[src/rtl/uart_rx_fifo.sv]
// uart_rx_fifo: receive-side byte buffer behind the UART core.
// The rx_we pulse from the baud-clock domain is synchronised. Each rising edge
// of that pulse pushes one byte into a DEPTH-entry circular FIFO. The consumer
// side is first-word-fall-through: rd_data always shows the head byte. The
// block reports full, empty and count, plus sticky overflow and underflow flags.
module uart_rx_fifo #(
    parameter int DATA_W      = 8,
    parameter int DEPTH       = 16,
    parameter int SYNC_STAGES = 2
) (
    input  logic                       clk,
    input  logic                       rst_n,
    input  logic [DATA_W-1:0]          rx_data,
    input  logic                       rx_we,
    input  logic                       rd_en,
    output logic [DATA_W-1:0]          rd_data,
    output logic                       empty,
    output logic                       full,
    output logic [$clog2(DEPTH):0]     count,
    output logic                       overflow,
    output logic                       underflow,
    input  logic                       clr_err
);

    localparam int PTR_W = $clog2(DEPTH);
    localparam int CNT_W = PTR_W + 1;
    localparam logic [CNT_W-1:0] DEPTH_C = CNT_W'(DEPTH);

    // Synchroniser chain for rx_we. fill_r tracks how far the chain has been
    // refilled with real samples since reset. The zeros loaded by reset are
    // not a genuine observation of rx_we being low. Without this tracking, a
    // write-enable held high through reset release would arm the capture
    // logic and cause a spurious push.
    logic [SYNC_STAGES-1:0] sync_r;
    logic [SYNC_STAGES-1:0] fill_r;
    logic                   prev_r;
    logic                   armed_r;

    logic                   sync_s;
    logic                   push_s;
    logic                   pop_s;
    logic                   wr_ok_s;
    logic                   ovf_set_s;
    logic                   udf_set_s;
    logic [CNT_W-1:0]       count_nxt_s;

    logic [DATA_W-1:0]      mem_r [DEPTH];
    logic [PTR_W-1:0]       wr_ptr_r;
    logic [PTR_W-1:0]       rd_ptr_r;
    logic [CNT_W-1:0]       count_r;
    logic                   empty_r;
    logic                   full_r;
    logic                   overflow_r;
    logic                   underflow_r;

    // Synchronise rx_we, remember the previous level and arm on the first genuine low.
    always_ff @(posedge clk or negedge rst_n) begin
        if (!rst_n) begin
            sync_r  <= '0;
            fill_r  <= '0;
            prev_r  <= 1'b0;
            armed_r <= 1'b0;
        end else begin
            sync_r  <= {sync_r[SYNC_STAGES-2:0], rx_we};
            fill_r  <= {fill_r[SYNC_STAGES-2:0], 1'b1};
            prev_r  <= sync_s;
            armed_r <= armed_r | (fill_r[SYNC_STAGES-1] & ~sync_s);
        end
    end

    // Derive push/pop, error set conditions and the next occupancy.
    always_comb begin
        sync_s      = sync_r[SYNC_STAGES-1];
        push_s      = armed_r & sync_s & ~prev_r;
        pop_s       = rd_en & ~empty_r;
        // A pop in the same cycle frees a slot, so a push into a full FIFO still lands.
        wr_ok_s     = push_s & (~full_r | pop_s);
        ovf_set_s   = push_s & full_r & ~pop_s;
        udf_set_s   = rd_en & empty_r;
        count_nxt_s = count_r;
        case ({wr_ok_s, pop_s})
            2'b10:   count_nxt_s = count_r + CNT_W'(1);
            2'b01:   count_nxt_s = count_r - CNT_W'(1);
            default: count_nxt_s = count_r;
        endcase
    end

    // Storage array write; contents are deliberately left out of reset.
    always_ff @(posedge clk) begin
        if (wr_ok_s) begin
            mem_r[wr_ptr_r] <= rx_data;
        end
    end

    // Pointers, registered occupancy flags and sticky error flags (set beats clear).
    always_ff @(posedge clk or negedge rst_n) begin
        if (!rst_n) begin
            wr_ptr_r    <= '0;
            rd_ptr_r    <= '0;
            count_r     <= '0;
            empty_r     <= 1'b1;
            full_r      <= 1'b0;
            overflow_r  <= 1'b0;
            underflow_r <= 1'b0;
        end else begin
            if (wr_ok_s) begin
                wr_ptr_r <= wr_ptr_r + PTR_W'(1);
            end
            if (pop_s) begin
                rd_ptr_r <= rd_ptr_r + PTR_W'(1);
            end
            count_r     <= count_nxt_s;
            empty_r     <= (count_nxt_s == '0);
            full_r      <= (count_nxt_s == DEPTH_C);
            overflow_r  <= (overflow_r & ~clr_err) | ovf_set_s;
            underflow_r <= (underflow_r & ~clr_err) | udf_set_s;
        end
    end

    // First-word-fall-through read data, forced to zero while empty.
    always_comb begin
        if (empty_r) begin
            rd_data = '0;
        end else begin
            rd_data = mem_r[rd_ptr_r];
        end
    end

    assign empty     = empty_r;
    assign full      = full_r;
    assign count     = count_r;
    assign overflow  = overflow_r;
    assign underflow = underflow_r;

endmodule
[config.mk]
export PLATFORM = asap7
export DESIGN_NAME = uart_rx_fifo
export DESIGN_NICKNAME = d
export VERILOG_FILES = /design/src/rtl/uart_rx_fifo.sv
export SDC_FILE = /design/constraint.sdc
export NUM_CORES = 1
export LEC_CHECK = 0
export ABC_CLOCK_PERIOD_IN_PS = 285
export BUFFER_PORTS_ARGS = -buffer_cell BUFx4_ASAP7_75t_R
export CAP_MARGIN = 20
export CORE_ASPECT_RATIO = 1.5
export CORE_MARGIN = 0.5
export CORE_UTILIZATION = 55
export CORNER = BC
export CTS_CLUSTER_DIAMETER = 50
export DETAILED_ROUTE_END_ITERATION = 6
export PLACE_DENSITY = 0.74
export SETUP_SLACK_MARGIN = 50.0
export SLEW_MARGIN = 10
export SYNTH_ARGS = -nofsm -noshare
export SYNTH_HDL_FRONTEND = slang
export SYNTH_SLANG_ARGS = --single-unit
[constraint.sdc]
# times in ps, capacitances in fF
create_clock -name clk -period 285 [get_ports clk]
set_input_delay 42.75 -clock clk [delete_from_list [all_inputs] [get_ports clk]]
set_output_delay 42.75 -clock clk [all_outputs]
set_load 2 [all_outputs]
### Word level (Yosys, flattened, before mapping)

Memories as Yosys holds them, arrays and structs flattened.
Cells that the tools add are included.

| word-level totals | value |
|---|---|
| bits in registers | 23 |
| RAM bits | 128 |
| input port bits | 13 |
| output and inout bits | 17 |
| logic and storage cells | 44 |
| memories kept | 1 |

| cells by class | value |
|---|---|
| add/subtract/negate cells | 4 |
| equality and inequality tests | 3 |
| multiplexer cells | 4 |
| bitwise gates (word level) | 20 |
| reductions and logical operators | 1 |

Memory list:

| name | words | bits a word | rd ports | clocked after memory_dff | wr ports | RTL line | source |
|---|---|---|---|---|---|---|---|
| mem_r | 16 | 8 | 1 | 0 | 1 | 47 | `logic [DATA_W-1:0] mem_r [DEPTH];` |

Operator list:

| kind | count |
|---|---|
| 1-bit bitwise AND | 10 |
| 5-bit case mux with 2 select lines | 1 |
| 4-bit by 1-bit adder with 4-bit output, second input constant | 2 |
| 8-bit 2-to-1 mux | 1 |
| 1-bit NOT | 6 |
| 5-bit by 1-bit adder with 5-bit output, second input constant | 1 |
| 5-bit == test, second input constant | 1 |
| 5-bit zero test | 1 |
| 5-bit by 1-bit subtractor with 5-bit output, second input constant | 1 |
| 1-bit bitwise OR | 4 |
| 2-bit by 1-bit == test with 1-bit output, second input constant | 1 |
| 2-bit == test, second input constant | 1 |
| 1-bit 2-to-1 mux | 2 |

### Longest topological paths before layout

Gate-level depths: netlist of the first run.

| logic depth | value |
|---|---|
| depth in word-level cells | 7 |
| depth in mapped cells | 8 |
| gate-level depth less buffers | 8 |

### Worst setup path before layout of the first run

No wires, ideal clock.

| path | value |
|---|---|
| kind | register to register |
| from | register empty_r, in the netlist empty |
| to | register full_r, in the netlist full |
| setup time | 14.9 ps |
| arrival time | 209.2 ps |
| required time | 270.1 ps |
| slack | 60.9 ps |
| stages on the path, launching flop included | 9 |
| buffers on the path | 0 |
| clock period less this slack | 224.1 ps |
| cells stage by stage | DFFASRHQNx1 NAND2x1 AOI21x1 FAx1 AND2x2 AO32x1 XNOR2x2 INVx2 AND4x1 |

| between the ends | value |
|---|---|
| longest elaborated chain between the ends | 7 |
| elaborated cells between the ends (all ways) | 8 |
| classes of those cells | 3 x eq/ne; 1 x mux; 4 x bitwise |

RTL lines:

| element | RTL line | source |
|---|---|---|
| start: declaration | 51 | `logic empty_r;` |
| start signal: assignment | 113 | `empty_r <= (count_nxt_s == '0);` |
| 1-bit NOT (*) | 75 | `pop_s = rd_en & ~empty_r;` |
| 1-bit bitwise AND (*) | 75 |  |
| 1-bit bitwise OR | 77 | `wr_ok_s = push_s & (~full_r \| pop_s);` |
| 1-bit bitwise AND | 77 |  |
| 2-bit by 1-bit == test with 1-bit output / 2-bit == test (equally long branches) | 81 | `case ({wr_ok_s, pop_s})` |
| 5-bit case mux with 2 select lines (*) | 81 |  |
| via count_nxt_s[4] | 45 | `logic [CNT_W-1:0] count_nxt_s;` |
| 5-bit == test (*) | 114 | `full_r <= (count_nxt_s == DEPTH_C);` |
| end signal: assignment | 114 |  |
| end: declaration | 52 | `logic full_r;` |

Mark *: on every way through the listed nets, which the timed path passes. The rest lies on a longest branch.
A chain may end at the register's enable or synchronous reset.

### Worst setup path in the final report of the first run

| path | value |
|---|---|
| from | register rd_ptr_r[0] |
| to | output rd_data[2] |

| between the ends | value |
|---|---|
| longest elaborated chain between the ends | 2 |

RTL lines:

| element | RTL line | source |
|---|---|---|
| start: declaration | 49 | `logic [PTR_W-1:0] rd_ptr_r;` |
| start signal: assignment | 110 | `rd_ptr_r <= rd_ptr_r + PTR_W'(1);` |
| memory 16 x 8 bit | n/a |  |
| 8-bit 2-to-1 mux | 122 | `if (empty_r) begin` |
| end: declaration | 16 | `output logic [DATA_W-1:0] rd_data,` |

Every way passes these cells.

==> results of run 1 <==
per-layer routing:
| metal | vias up | part of all wire | GRT usage | wire [um] |
|---|---|---|---|---|
| M7 | - | 0 | 0 | 0 |
| M6 | 0 | 0 | 0 | 0 |
| M5 | 0 | 0.021 | 0.03294 | 46 |
| M4 | 52 | 0.094 | 0.03215 | 203 |
| M3 | 442 | 0.56 | 0.2751 | 1217 |
| M2 | 3907 | 0.32 | 0.2479 | 703 |
| M1 | 2688 | - | - | - |
cell usage in the layout, fill, tap and decap left out, types with 2 or more instances in the layout:
| master | netlist | layout |
|---|---|---|
| OAI21x1 | 5 | 5 |
| AND2x2 | 15 | 15 |
| NAND2x1 | 90 | 89 |
| AND3x2 | 1 | 3 |
| BUFx16f | 0 | 4 |
| OA21x2 | 19 | 19 |
| BUFx12f | 1 | 3 |
| DFFASRHQNx1 | 23 | 23 |
| AND5x1 | 2 | 2 |
| BUFx4 | 0 | 23 |
| AND3x1 | 30 | 28 |
| AO21x2 | 13 | 13 |
| AO21x1 | 97 | 97 |
| OR3x1 | 2 | 2 |
| BUFx12 | 0 | 4 |
| BUFx4f | 0 | 12 |
| BUFx24 | 0 | 3 |
| AOI21x1 | 2 | 2 |
| AO22x1 | 4 | 4 |
| OA33x2 | 16 | 16 |
| INVx1 | 88 | 88 |
| DFFHQNx1 | 128 | 128 |
| INVx2 | 3 | 3 |
| BUFx3 | 6 | 18 |
| BUFx10 | 0 | 16 |
| NOR2x1 | 90 | 90 |
| OA211x2 | 64 | 64 |
| AND5x2 | 4 | 4 |
| XNOR2x2 | 8 | 8 |
| INVx5 | 0 | 4 |
| AND4x1 | 5 | 5 |
| BUFx2 | 37 | 9 |
| TIEHIx1 | 1 | 24 |
| OR2x2 | 2 | 2 |
worst max-delay path, cell delays in order, from the launching register on:
cell	delay, ps
DFFASRHQNx1	45
BUFx3	19
BUFx16f	18
NAND2x1	8
OA211x2	27
OA33x2	29
AND3x1	14
BUFx4	19
cell families after synthesis:
group,count (synthesis),synth area share
AO/OA/AOI/OAI,223,0.2251
XOR/XNOR,9,0.01393
adder cells (fa/ha/maj),1,0.001970
buffers and inverters,151,0.09496
flip-flops,151,0.4443
other,1,0.0004221
AND/OR/NAND/NOR,246,0.2193
what timing repair did:
action                                  CTS  global route
hold buffers                              8             1
resized for setup                        12            11
cloned                                    5             2
pin swaps                                 2            14
setup buffers                             4             4
endpoints found under the setup margin   10            34
endpoints found under the hold margin    25             1
through the flow:
step           hold WS, ps  std cells  utilization  instance area [um2]
6_report             6.864        968       0.6278                116.9
5_1_grt              4.421        968       0.6278                116.9
4_1_cts             0.4676        961       0.6215                115.7
3_5_place_dp         31.47        912       0.5748                107.0
3_3_place_gp         31.04        912       0.5748                107.0
2_1_floorplan        16.96        805            -                104.6
layout make-up:
cell class / instances / area (um2) / share of cell area
tie cells: 24 / 1.050 / 0.008980
clock inverters: 5 / 0.4811 / 0.004116
multi-input cells: 479 / 47.81 / 0.4090
flip-flops and latches: 151 / 46.04 / 0.3939
clock buffers: 27 / 5.642 / 0.04827
inverters: 91 / 4.024 / 0.03442
repair buffers: 67 / 8.238 / 0.07047
well taps: 124 / 3.616 / 0.03093
sequential cells by signal, summed over array words and instances (netlist names):
| signal | flops |
|---|---|
| mem_r | 128 |
| count | 5 |
| rd_ptr_r | 4 |
| wr_ptr_r | 4 |
| fill_r | 2 |
| sync_r | 2 |
| armed_r | 1 |
| empty | 1 |
| full | 1 |
| overflow | 1 |
| prev_r | 1 |
| underflow | 1 |
power by group:
part | switching (mW) | internal, mW | total (mW)
combinational | 0.947 | 1.20 | 2.15
sequential | 0.295 | 1.47 | 1.76
clock | 0.329 | 0.564 | 0.893
final timing paths:
kind,start,end,slack [ps],cells past startpoint
max,rd_ptr_r[0],rd_data[2],-11,7
min,rx_we,sync_r[0],7,3
max reg2reg,empty,full,46,8
min reg2reg,fill_r[0],fill_r[1],31,1
max in group asynchronous,rst_n,wr_ptr_r[0],223,5
min in group asynchronous,rst_n,wr_ptr_r[3],11,4
==> impl_metrics.toml, run 1 <==
[outcome]
status = "finished with violations"
violations = "negative setup slack"

[placement]
gp_congestion = 0.5604
io_buffers = 29
hpwl_mm = 1.352
dp_slack_ps = 36.68

[yosys]
ys_types = 37
synth.yosys.warnings = 1
synthCells = 782
ys_seq_elements = 151
synth_area_um2 = 103.6
synth.area.top_cells = "DFFHQNx1 36%, DFFASRHQNx1 8.4%, AO21x1 8.2%"
synth_top_area_share = 0.3602
yosys.area.top_type = "DFFHQNx1"
ys.flop_type = "DFFHQNx1"
synth.top_cells.by_count = "128 x DFFHQNx1, 97 x AO21x1, 90 x NAND2x1, 90 x NOR2x1, 88 x INVx1"
yosysMostFrequentCell = "DFFHQNx1"
async_reset_ff_frac = 0.1523
yosysSeqAreaShare = 0.4443
syn_area_per_cell_um2 = 0.1325

[worst_setup_path]
startpoint_type = "register"
crit_type = "reg -> out"
crit_path_end_kind = "output port"
cp.required_ps = 242
critPathMaxFanout = 26
cp.arrival_ps = 253

[routing]
first_pass_iters = 4
vias = 7089
wl_per_cell_um = 2.243
drt-initial-drc-count = 196
drc = 0
postRouteAntennaNets = 0
avgViaCountPerCell = 7.323
wl_mm = 2.171

[global_routing]
grt_use_total = 0.1218
grt_pass1_wl_mm = 3.250
grt-ovfl-total = 0
grt_pass1_vias = 6345
grt_max_degree = 33

[floorplanning]
die_w_um = 12.21
start_util = 0.5565
io_pins = 30
die_y_um = 17.81
dieArea_um2 = 217.4
core_area_um2 = 186.2
num_rows = 62

[sta]
rsz0062_at_grt = "yes"
worstMarginPinSlew_ps = 112.2
fmax_mhz = 3379
slew_headroom = 0.6495
fin_worst_skew_ps = 3.963
period_share = 1.038
finalSetupViolCount = 8
fin_crit_ps = 295.9
setup_tns_ps = -73.13
maxSlewViolCount = 0
worst_slack_ps = -10.92
hold_viol_final = 0

[clocking]
clkLatencyLatePin_ps = 63
clock-sinks = 151
htree_levels = 4
clk_pin_slew_ps = 13
clock_path_buffers = 2
root_buffer = "BUFx4"
cts_tree = "built"
cts_buffers = 17

[job]
cap_violations = 0

[layout]
antenna_cells = 0
fillers = 931
drive_above_1_share = 0.2974
areaGrowthSynthToFinish_pct = 12.80
fin_nets = 845

[power]
p_leak_nw = 69.32
report.power.total_mw = 4.807
ir_drop_mv = 13.19
p_per_area_nw_per_um2 = 41120

[min_path]
hold_class = "in -> reg"
No activity file was read; power rests on OpenSTA's default activity.
==> run 2, diff against run 1 <==
Settings changed: CORE_MARGIN 0.5 to unset, PLACE_DENSITY 0.74 to 0.71.
==> run 2 against run 1 <==
  * Clock power decreased by 2%
  * Sequential share of layout area decreased by 0.49 points
  * Register-to-register slack improved by 9 ps
  * The run still ends with negative setup slack unresolved
  * Cell count decreased by 0.21%
  * Via count decreased by 0.48%
  * Global-route usage decreased by 1.4 points
  * Sequential cell count unchanged
  * Critical path depth increased by 1
  * Non-clock buffer count unchanged
  * Cell area increased by 1.2%
  * Core utilization increased by 1.5 points
==> impl_metrics.toml, run 2 (synthesis gave the netlist of run 1 again) <==
[sta]
rsz0062_at_grt = "yes"
fin_worst_skew_ps = 7.982
finalSetupViolCount = 8
worstMarginPinSlew_ps = 120.0
fmax_mhz = 3333
slew_headroom = 0.6250
holdWs_ps = 5.386
period_share = 1.053
hold_viol_final = 0
fin_crit_ps = 300.0
worst_slack_ps = -15.00
setup_tns_ps = -99.61
maxSlewViolCount = 0

[layout]
largest_reg_flops = 128
regMostFlops = "mem_r"
final_cell_mix = "128 x DFFHQNx1, 97 x AO21x1, 90 x NOR2x1"
antenna_cells = 0
layout_commonest_cell = "DFFHQNx1"
fin_nets = 845
drive_above_1_share = 0.2986
areaGrowthSynthToFinish_pct = 14.21
fin_area_um2 = 118.4

[clocking]
cts_tree = "built"
clock_path_buffers = 2
clock-sinks = 151
htree_levels = 4
root_buffer = "BUFx4"
clkLatencyLatePin_ps = 64
cts_buffers = 17
clk_pin_slew_ps = 14

[floorplanning]
core_area_um2 = 184.1
die_y_um = 18.81
num_rows = 61
start_util = 0.5629
die_w_um = 13.21
io_pins = 30
dieArea_um2 = 248.4

[placement]
io_buffers = 29
place_area_um2 = 106.7
gp_congestion = 0.5430
hpwl_mm = 1.403
dp_slack_ps = 48.46

[worst_setup_path]
startpoint_type = "register"
cp.arrival_ps = 257
crit_path_end_kind = "output port"
path_common_cell = "BUFx6f"
cp_slowest_cell = "DFFASRHQNx1"
critPathMaxFanout = 6
reg2reg_slack_ps = 55
worstPathCellList = "BUFx6f, BUFx6f, BUFx16f, NAND2x2, OA211x2, OA33x2, AND3x1, BUFx4f"
slowest_delay_ps = 51
crit_type = "reg -> out"
cp.required_ps = 242

[global_routing]
grt_pass1_wl_mm = 3.394
top_usage_layer = "M2"
use_m2 = 0.2421
grt_use_total = 0.1079
m4_usage = 0.02816
grt_pass1_vias = 6448
grtUsagem3 = 0.2273
grt_max_degree = 34
grt-ovfl-total = 0

[outcome]
violations = "negative setup slack"
status = "finished with violations"

[routing]
wl_mm = 2.225
avgViaCountPerCell = 7.303
vias = 7055
drc = 0
postRouteAntennaNets = 0
drt-initial-drc-count = 183
wl_per_cell_um = 2.303
first_pass_iters = 4

[power]
switching_share = 0.3369
switching_power_mw = 1.635
report.power.total_mw = 4.853
internal_power_mw = 3.218
power_frac_clock = 0.180
comb_power_share = 0.454
p_per_area_nw_per_um2 = 41000
ir_drop_mv = 15.88
power_frac_seq = 0.366
p_leak_nw = 69.83

[min_path]
hold_class = "in -> reg"

[job]
cap_violations = 0
[run 2: path summary, 6_finish.rpt]
check | from | end | cells after the start
setup reg to reg | empty | mem_r[6][2] | 5
min in group asynchronous | rst_n | empty | 4
hold reg to reg | sync_r[0] | sync_r[1] | 1
max in group asynchronous | rst_n | underflow | 5
hold / removal | rx_we | sync_r[0] | 3
setup / recovery | rd_ptr_r[0] | rd_data[4] | 8
[run 2: power groups by stage]
stage	registers [mW]	clock network (mW)	logic (mW)
finish	1.78	0.875	2.20
global route	1.80	0.902	2.27
CTS	1.77	0.877	2.14
detailed placement	1.80	0	1.94
global placement	1.79	0	1.93
floorplan	1.73	0	1.69
[run 2: layer usage]
| metal | share of wire | wire length [um] |
|---|---|---|
| M2 | 0.36 | 790 |
| M3 | 0.52 | 1163 |
| M4 | 0.10 | 224 |
| M5 | 0.021 | 47 |
| M6 | 0 | 0 |
| M7 | 0 | 0 |
[run 2: per-stage QoR]
| stage | instances | utilization |
|---|---|---|
| floorplan | 805 | - |
| global placement | 907 | 0.5796 |
| detailed placement | 907 | 0.5796 |
| CTS | 960 | 0.6366 |
| global route | 966 | 0.6429 |
| finish | 966 | 0.6429 |
[run 2: cell type report]
cell class	count	area (um2)
Clock inverter	11	2.172
Multi-Input combinational cell	479	47.91
Clock buffer	21	4.797
Tap cell	122	3.558
Inverter	91	4.024
Tie cell	24	1.050
Fill cell	937	65.74
Timing Repair Buffer	67	8.806
Sequential cell	151	46.04
[run 2: timing repair]
| item | CTS | global route |
|---|---|---|
| cloned | 8 | 2 |
| setup buffers | 4 | 4 |
| pin swaps | 8 | 5 |
| endpoints found under the setup margin | 8 | 18 |
| hold buffers | 9 | 0 |
| gates resized for setup | 18 | 12 |
| endpoints found under the hold margin | 26 | 0 |
[run 2: worst max-delay path, delay by kind of cell (launching register included)]
| family | cells | cell delay [ps] |
|---|---|---|
| buffers and inverters | 4 | 64 |
| AOI/OAI and AO/OA | 2 | 53 |
| DFF | 1 | 51 |
| and+or+nand+nor | 2 | 22 |
==> run 3, diff against run 2 <==
Settings changed: RECOVER_POWER set to 100.
==> run 3 against run 2 <==
  * The run still ends with negative setup slack unresolved
  * Routed wire length is essentially flat
  * Fmax is essentially flat
  * Critical path depth is the same
  * Die area is the same
  * Sequential power is essentially flat
  * Global-route usage is the same
  * Register-to-register slack lost 3 ps
  * Cell area is essentially flat
  * Core utilization is essentially flat
  * Power is essentially flat
  * Critical endpoint unchanged
==> impl_metrics.toml, run 3 (synthesis gave the netlist of run 1 again) <==
[layout]
largest_reg_flops = 128
fin_nets = 845
antenna_cells = 0
regMostFlops = "mem_r"
final_cell_mix = "128 x DFFHQNx1, 97 x AO21x1, 91 x NOR2x1"
regArea_um2 = 46.04
multi_input_area_um2 = 47.85
layout_commonest_cell = "DFFHQNx1"
drive_above_1_share = 0.2974
fillers = 939
areaGrowthSynthToFinish_pct = 14.14
fin_area_um2 = 118.3

[power]
p_leak_nw = 69.74
ir_drop_mv = 15.88
p_per_area_nw_per_um2 = 41000

[sta]
rsz0062_at_grt = "yes"
finalSetupViolCount = 8
fin_crit_ps = 299.8
slew_headroom = 0.6250
hold_viol_final = 0
worstMarginPinSlew_ps = 120.0
maxSlewViolCount = 0
period_share = 1.052
holdWs_ps = 6.170
worst_slack_ps = -14.77
fmax_mhz = 3336
fin_worst_skew_ps = 6.768

[placement]
gp_congestion = 0.5430
place_area_um2 = 106.7
hpwl_mm = 1.403
dp_slack_ps = 48.46
io_buffers = 29

[clocking]
cts_tree = "built"
cts_buffers = 17
htree_levels = 4
clock-sinks = 151
clkLatencyLatePin_ps = 64
clk_pin_slew_ps = 14
clock_path_buffers = 2
root_buffer = "BUFx4"

[worst_setup_path]
path_common_cell = "BUFx6f"
cp.arrival_ps = 257
cp_num_buf_inv = 4
cp.required_ps = 242
cp_top_family = "buffers and inverters"
critPathMaxFanout = 6
startpoint_type = "register"
crit_path_end_kind = "output port"
worstPathCellList = "BUFx6f, BUFx6f, BUFx16f, NAND2x2, OA211x2, OA33x2, AND3x1, BUFx4f"
cp_slowest_cell = "DFFASRHQNx1"
slowest_delay_ps = 51
crit_type = "reg -> out"

[routing]
wl_mm = 2.224
drc = 0
avgViaCountPerCell = 7.300
postRouteAntennaNets = 0
wl_per_cell_um = 2.302
vias = 7052
first_pass_iters = 4
drt-initial-drc-count = 183

[floorplanning]
die_y_um = 18.81
start_util = 0.5629
die_w_um = 13.21
num_rows = 61
core_area_um2 = 184.1
dieArea_um2 = 248.4
io_pins = 30

[global_routing]
grt_use_total = 0.1079
grt_pass1_wl_mm = 3.394
grt_max_degree = 34
grt-ovfl-total = 0
grt_pass1_vias = 6448

[outcome]
status = "finished with violations"
violations = "negative setup slack"

[min_path]
hold_class = "in -> reg"

[job]
cap_violations = 0
==> run 3: cell types whose count changed in the layout (fill, tap and decap cells not counted) <==
cell    previous run  this run
BUFx2              9        10
BUFx3             12        11
NOR2x1            90        91
NOR2x2             1         0
==> run 3: worst min-delay path, stage by stage <==
cell and delay, ps:
BUFx2 10, BUFx4 17, BUFx2 13
==> run 3: final cells by class <==
| type | count | share of cell area |
|---|---|---|
| clock buffer | 21 | 0.04055 |
| clock inverter | 11 | 0.01837 |
| inverter | 91 | 0.03402 |
| multi-input combinational | 479 | 0.4045 |
| sequential | 151 | 0.3892 |
| tap | 122 | 0.03008 |
| tie | 24 | 0.008875 |
| timing repair buffer | 67 | 0.07432 |
==> run 3: repair_timing <==
action,in CTS,in global routing
pin swaps,8,5
setup buffers,4,4
endpoints found under the hold margin,26,0
gates cloned,8,2
setup endpoints to repair,8,18
hold buffers,9,0
gates resized for setup,18,12
==> run 3: path summary, 6_finish.rpt <==
path	from	endpoint	slack (ps)	cells past startpoint
setup / recovery	rd_ptr_r[0]	rd_data[4]	-15	8
hold / removal	rx_we	sync_r[0]	6	3
setup reg to reg	sync_r[1]	full	53	8
hold reg to reg	sync_r[0]	sync_r[1]	32	1
max in group asynchronous	rst_n	underflow	222	5
min in group asynchronous	rst_n	empty	10	4
==> run 3: routing by layer <==
layer  routed length, um  vias to the layer above  GRT usage  part of all wire
M7                     0                        -          0                 0
M2                   787                     3864     0.2421              0.35
M4                   227                       46    0.02816              0.10
M1                     -                     2688          -                 -
M5                    47                        2    0.02740             0.021
M3                  1161                      452     0.2273              0.52
M6                     1                        0          0           0.00045
==> run 3: per-stage QoR <==
step,std cells,TNS [ps],utilization,power [mW]
finish,966,-94.27,0.6425,4.850
floorplan,805,0,-,3.425
detailed placement,907,0,0.5796,3.734
global placement,907,0,0.5796,3.720
global route,966,-150.6,0.6425,4.969
CTS,960,-46.02,0.6366,4.787
==> run 3: power breakdown <==
part / total (mW) / switching [mW] / internal [mW]
sequential: 1.78 / 0.309 / 1.47
clock: 0.875 / 0.365 / 0.510
combinational: 2.20 / 0.958 / 1.24
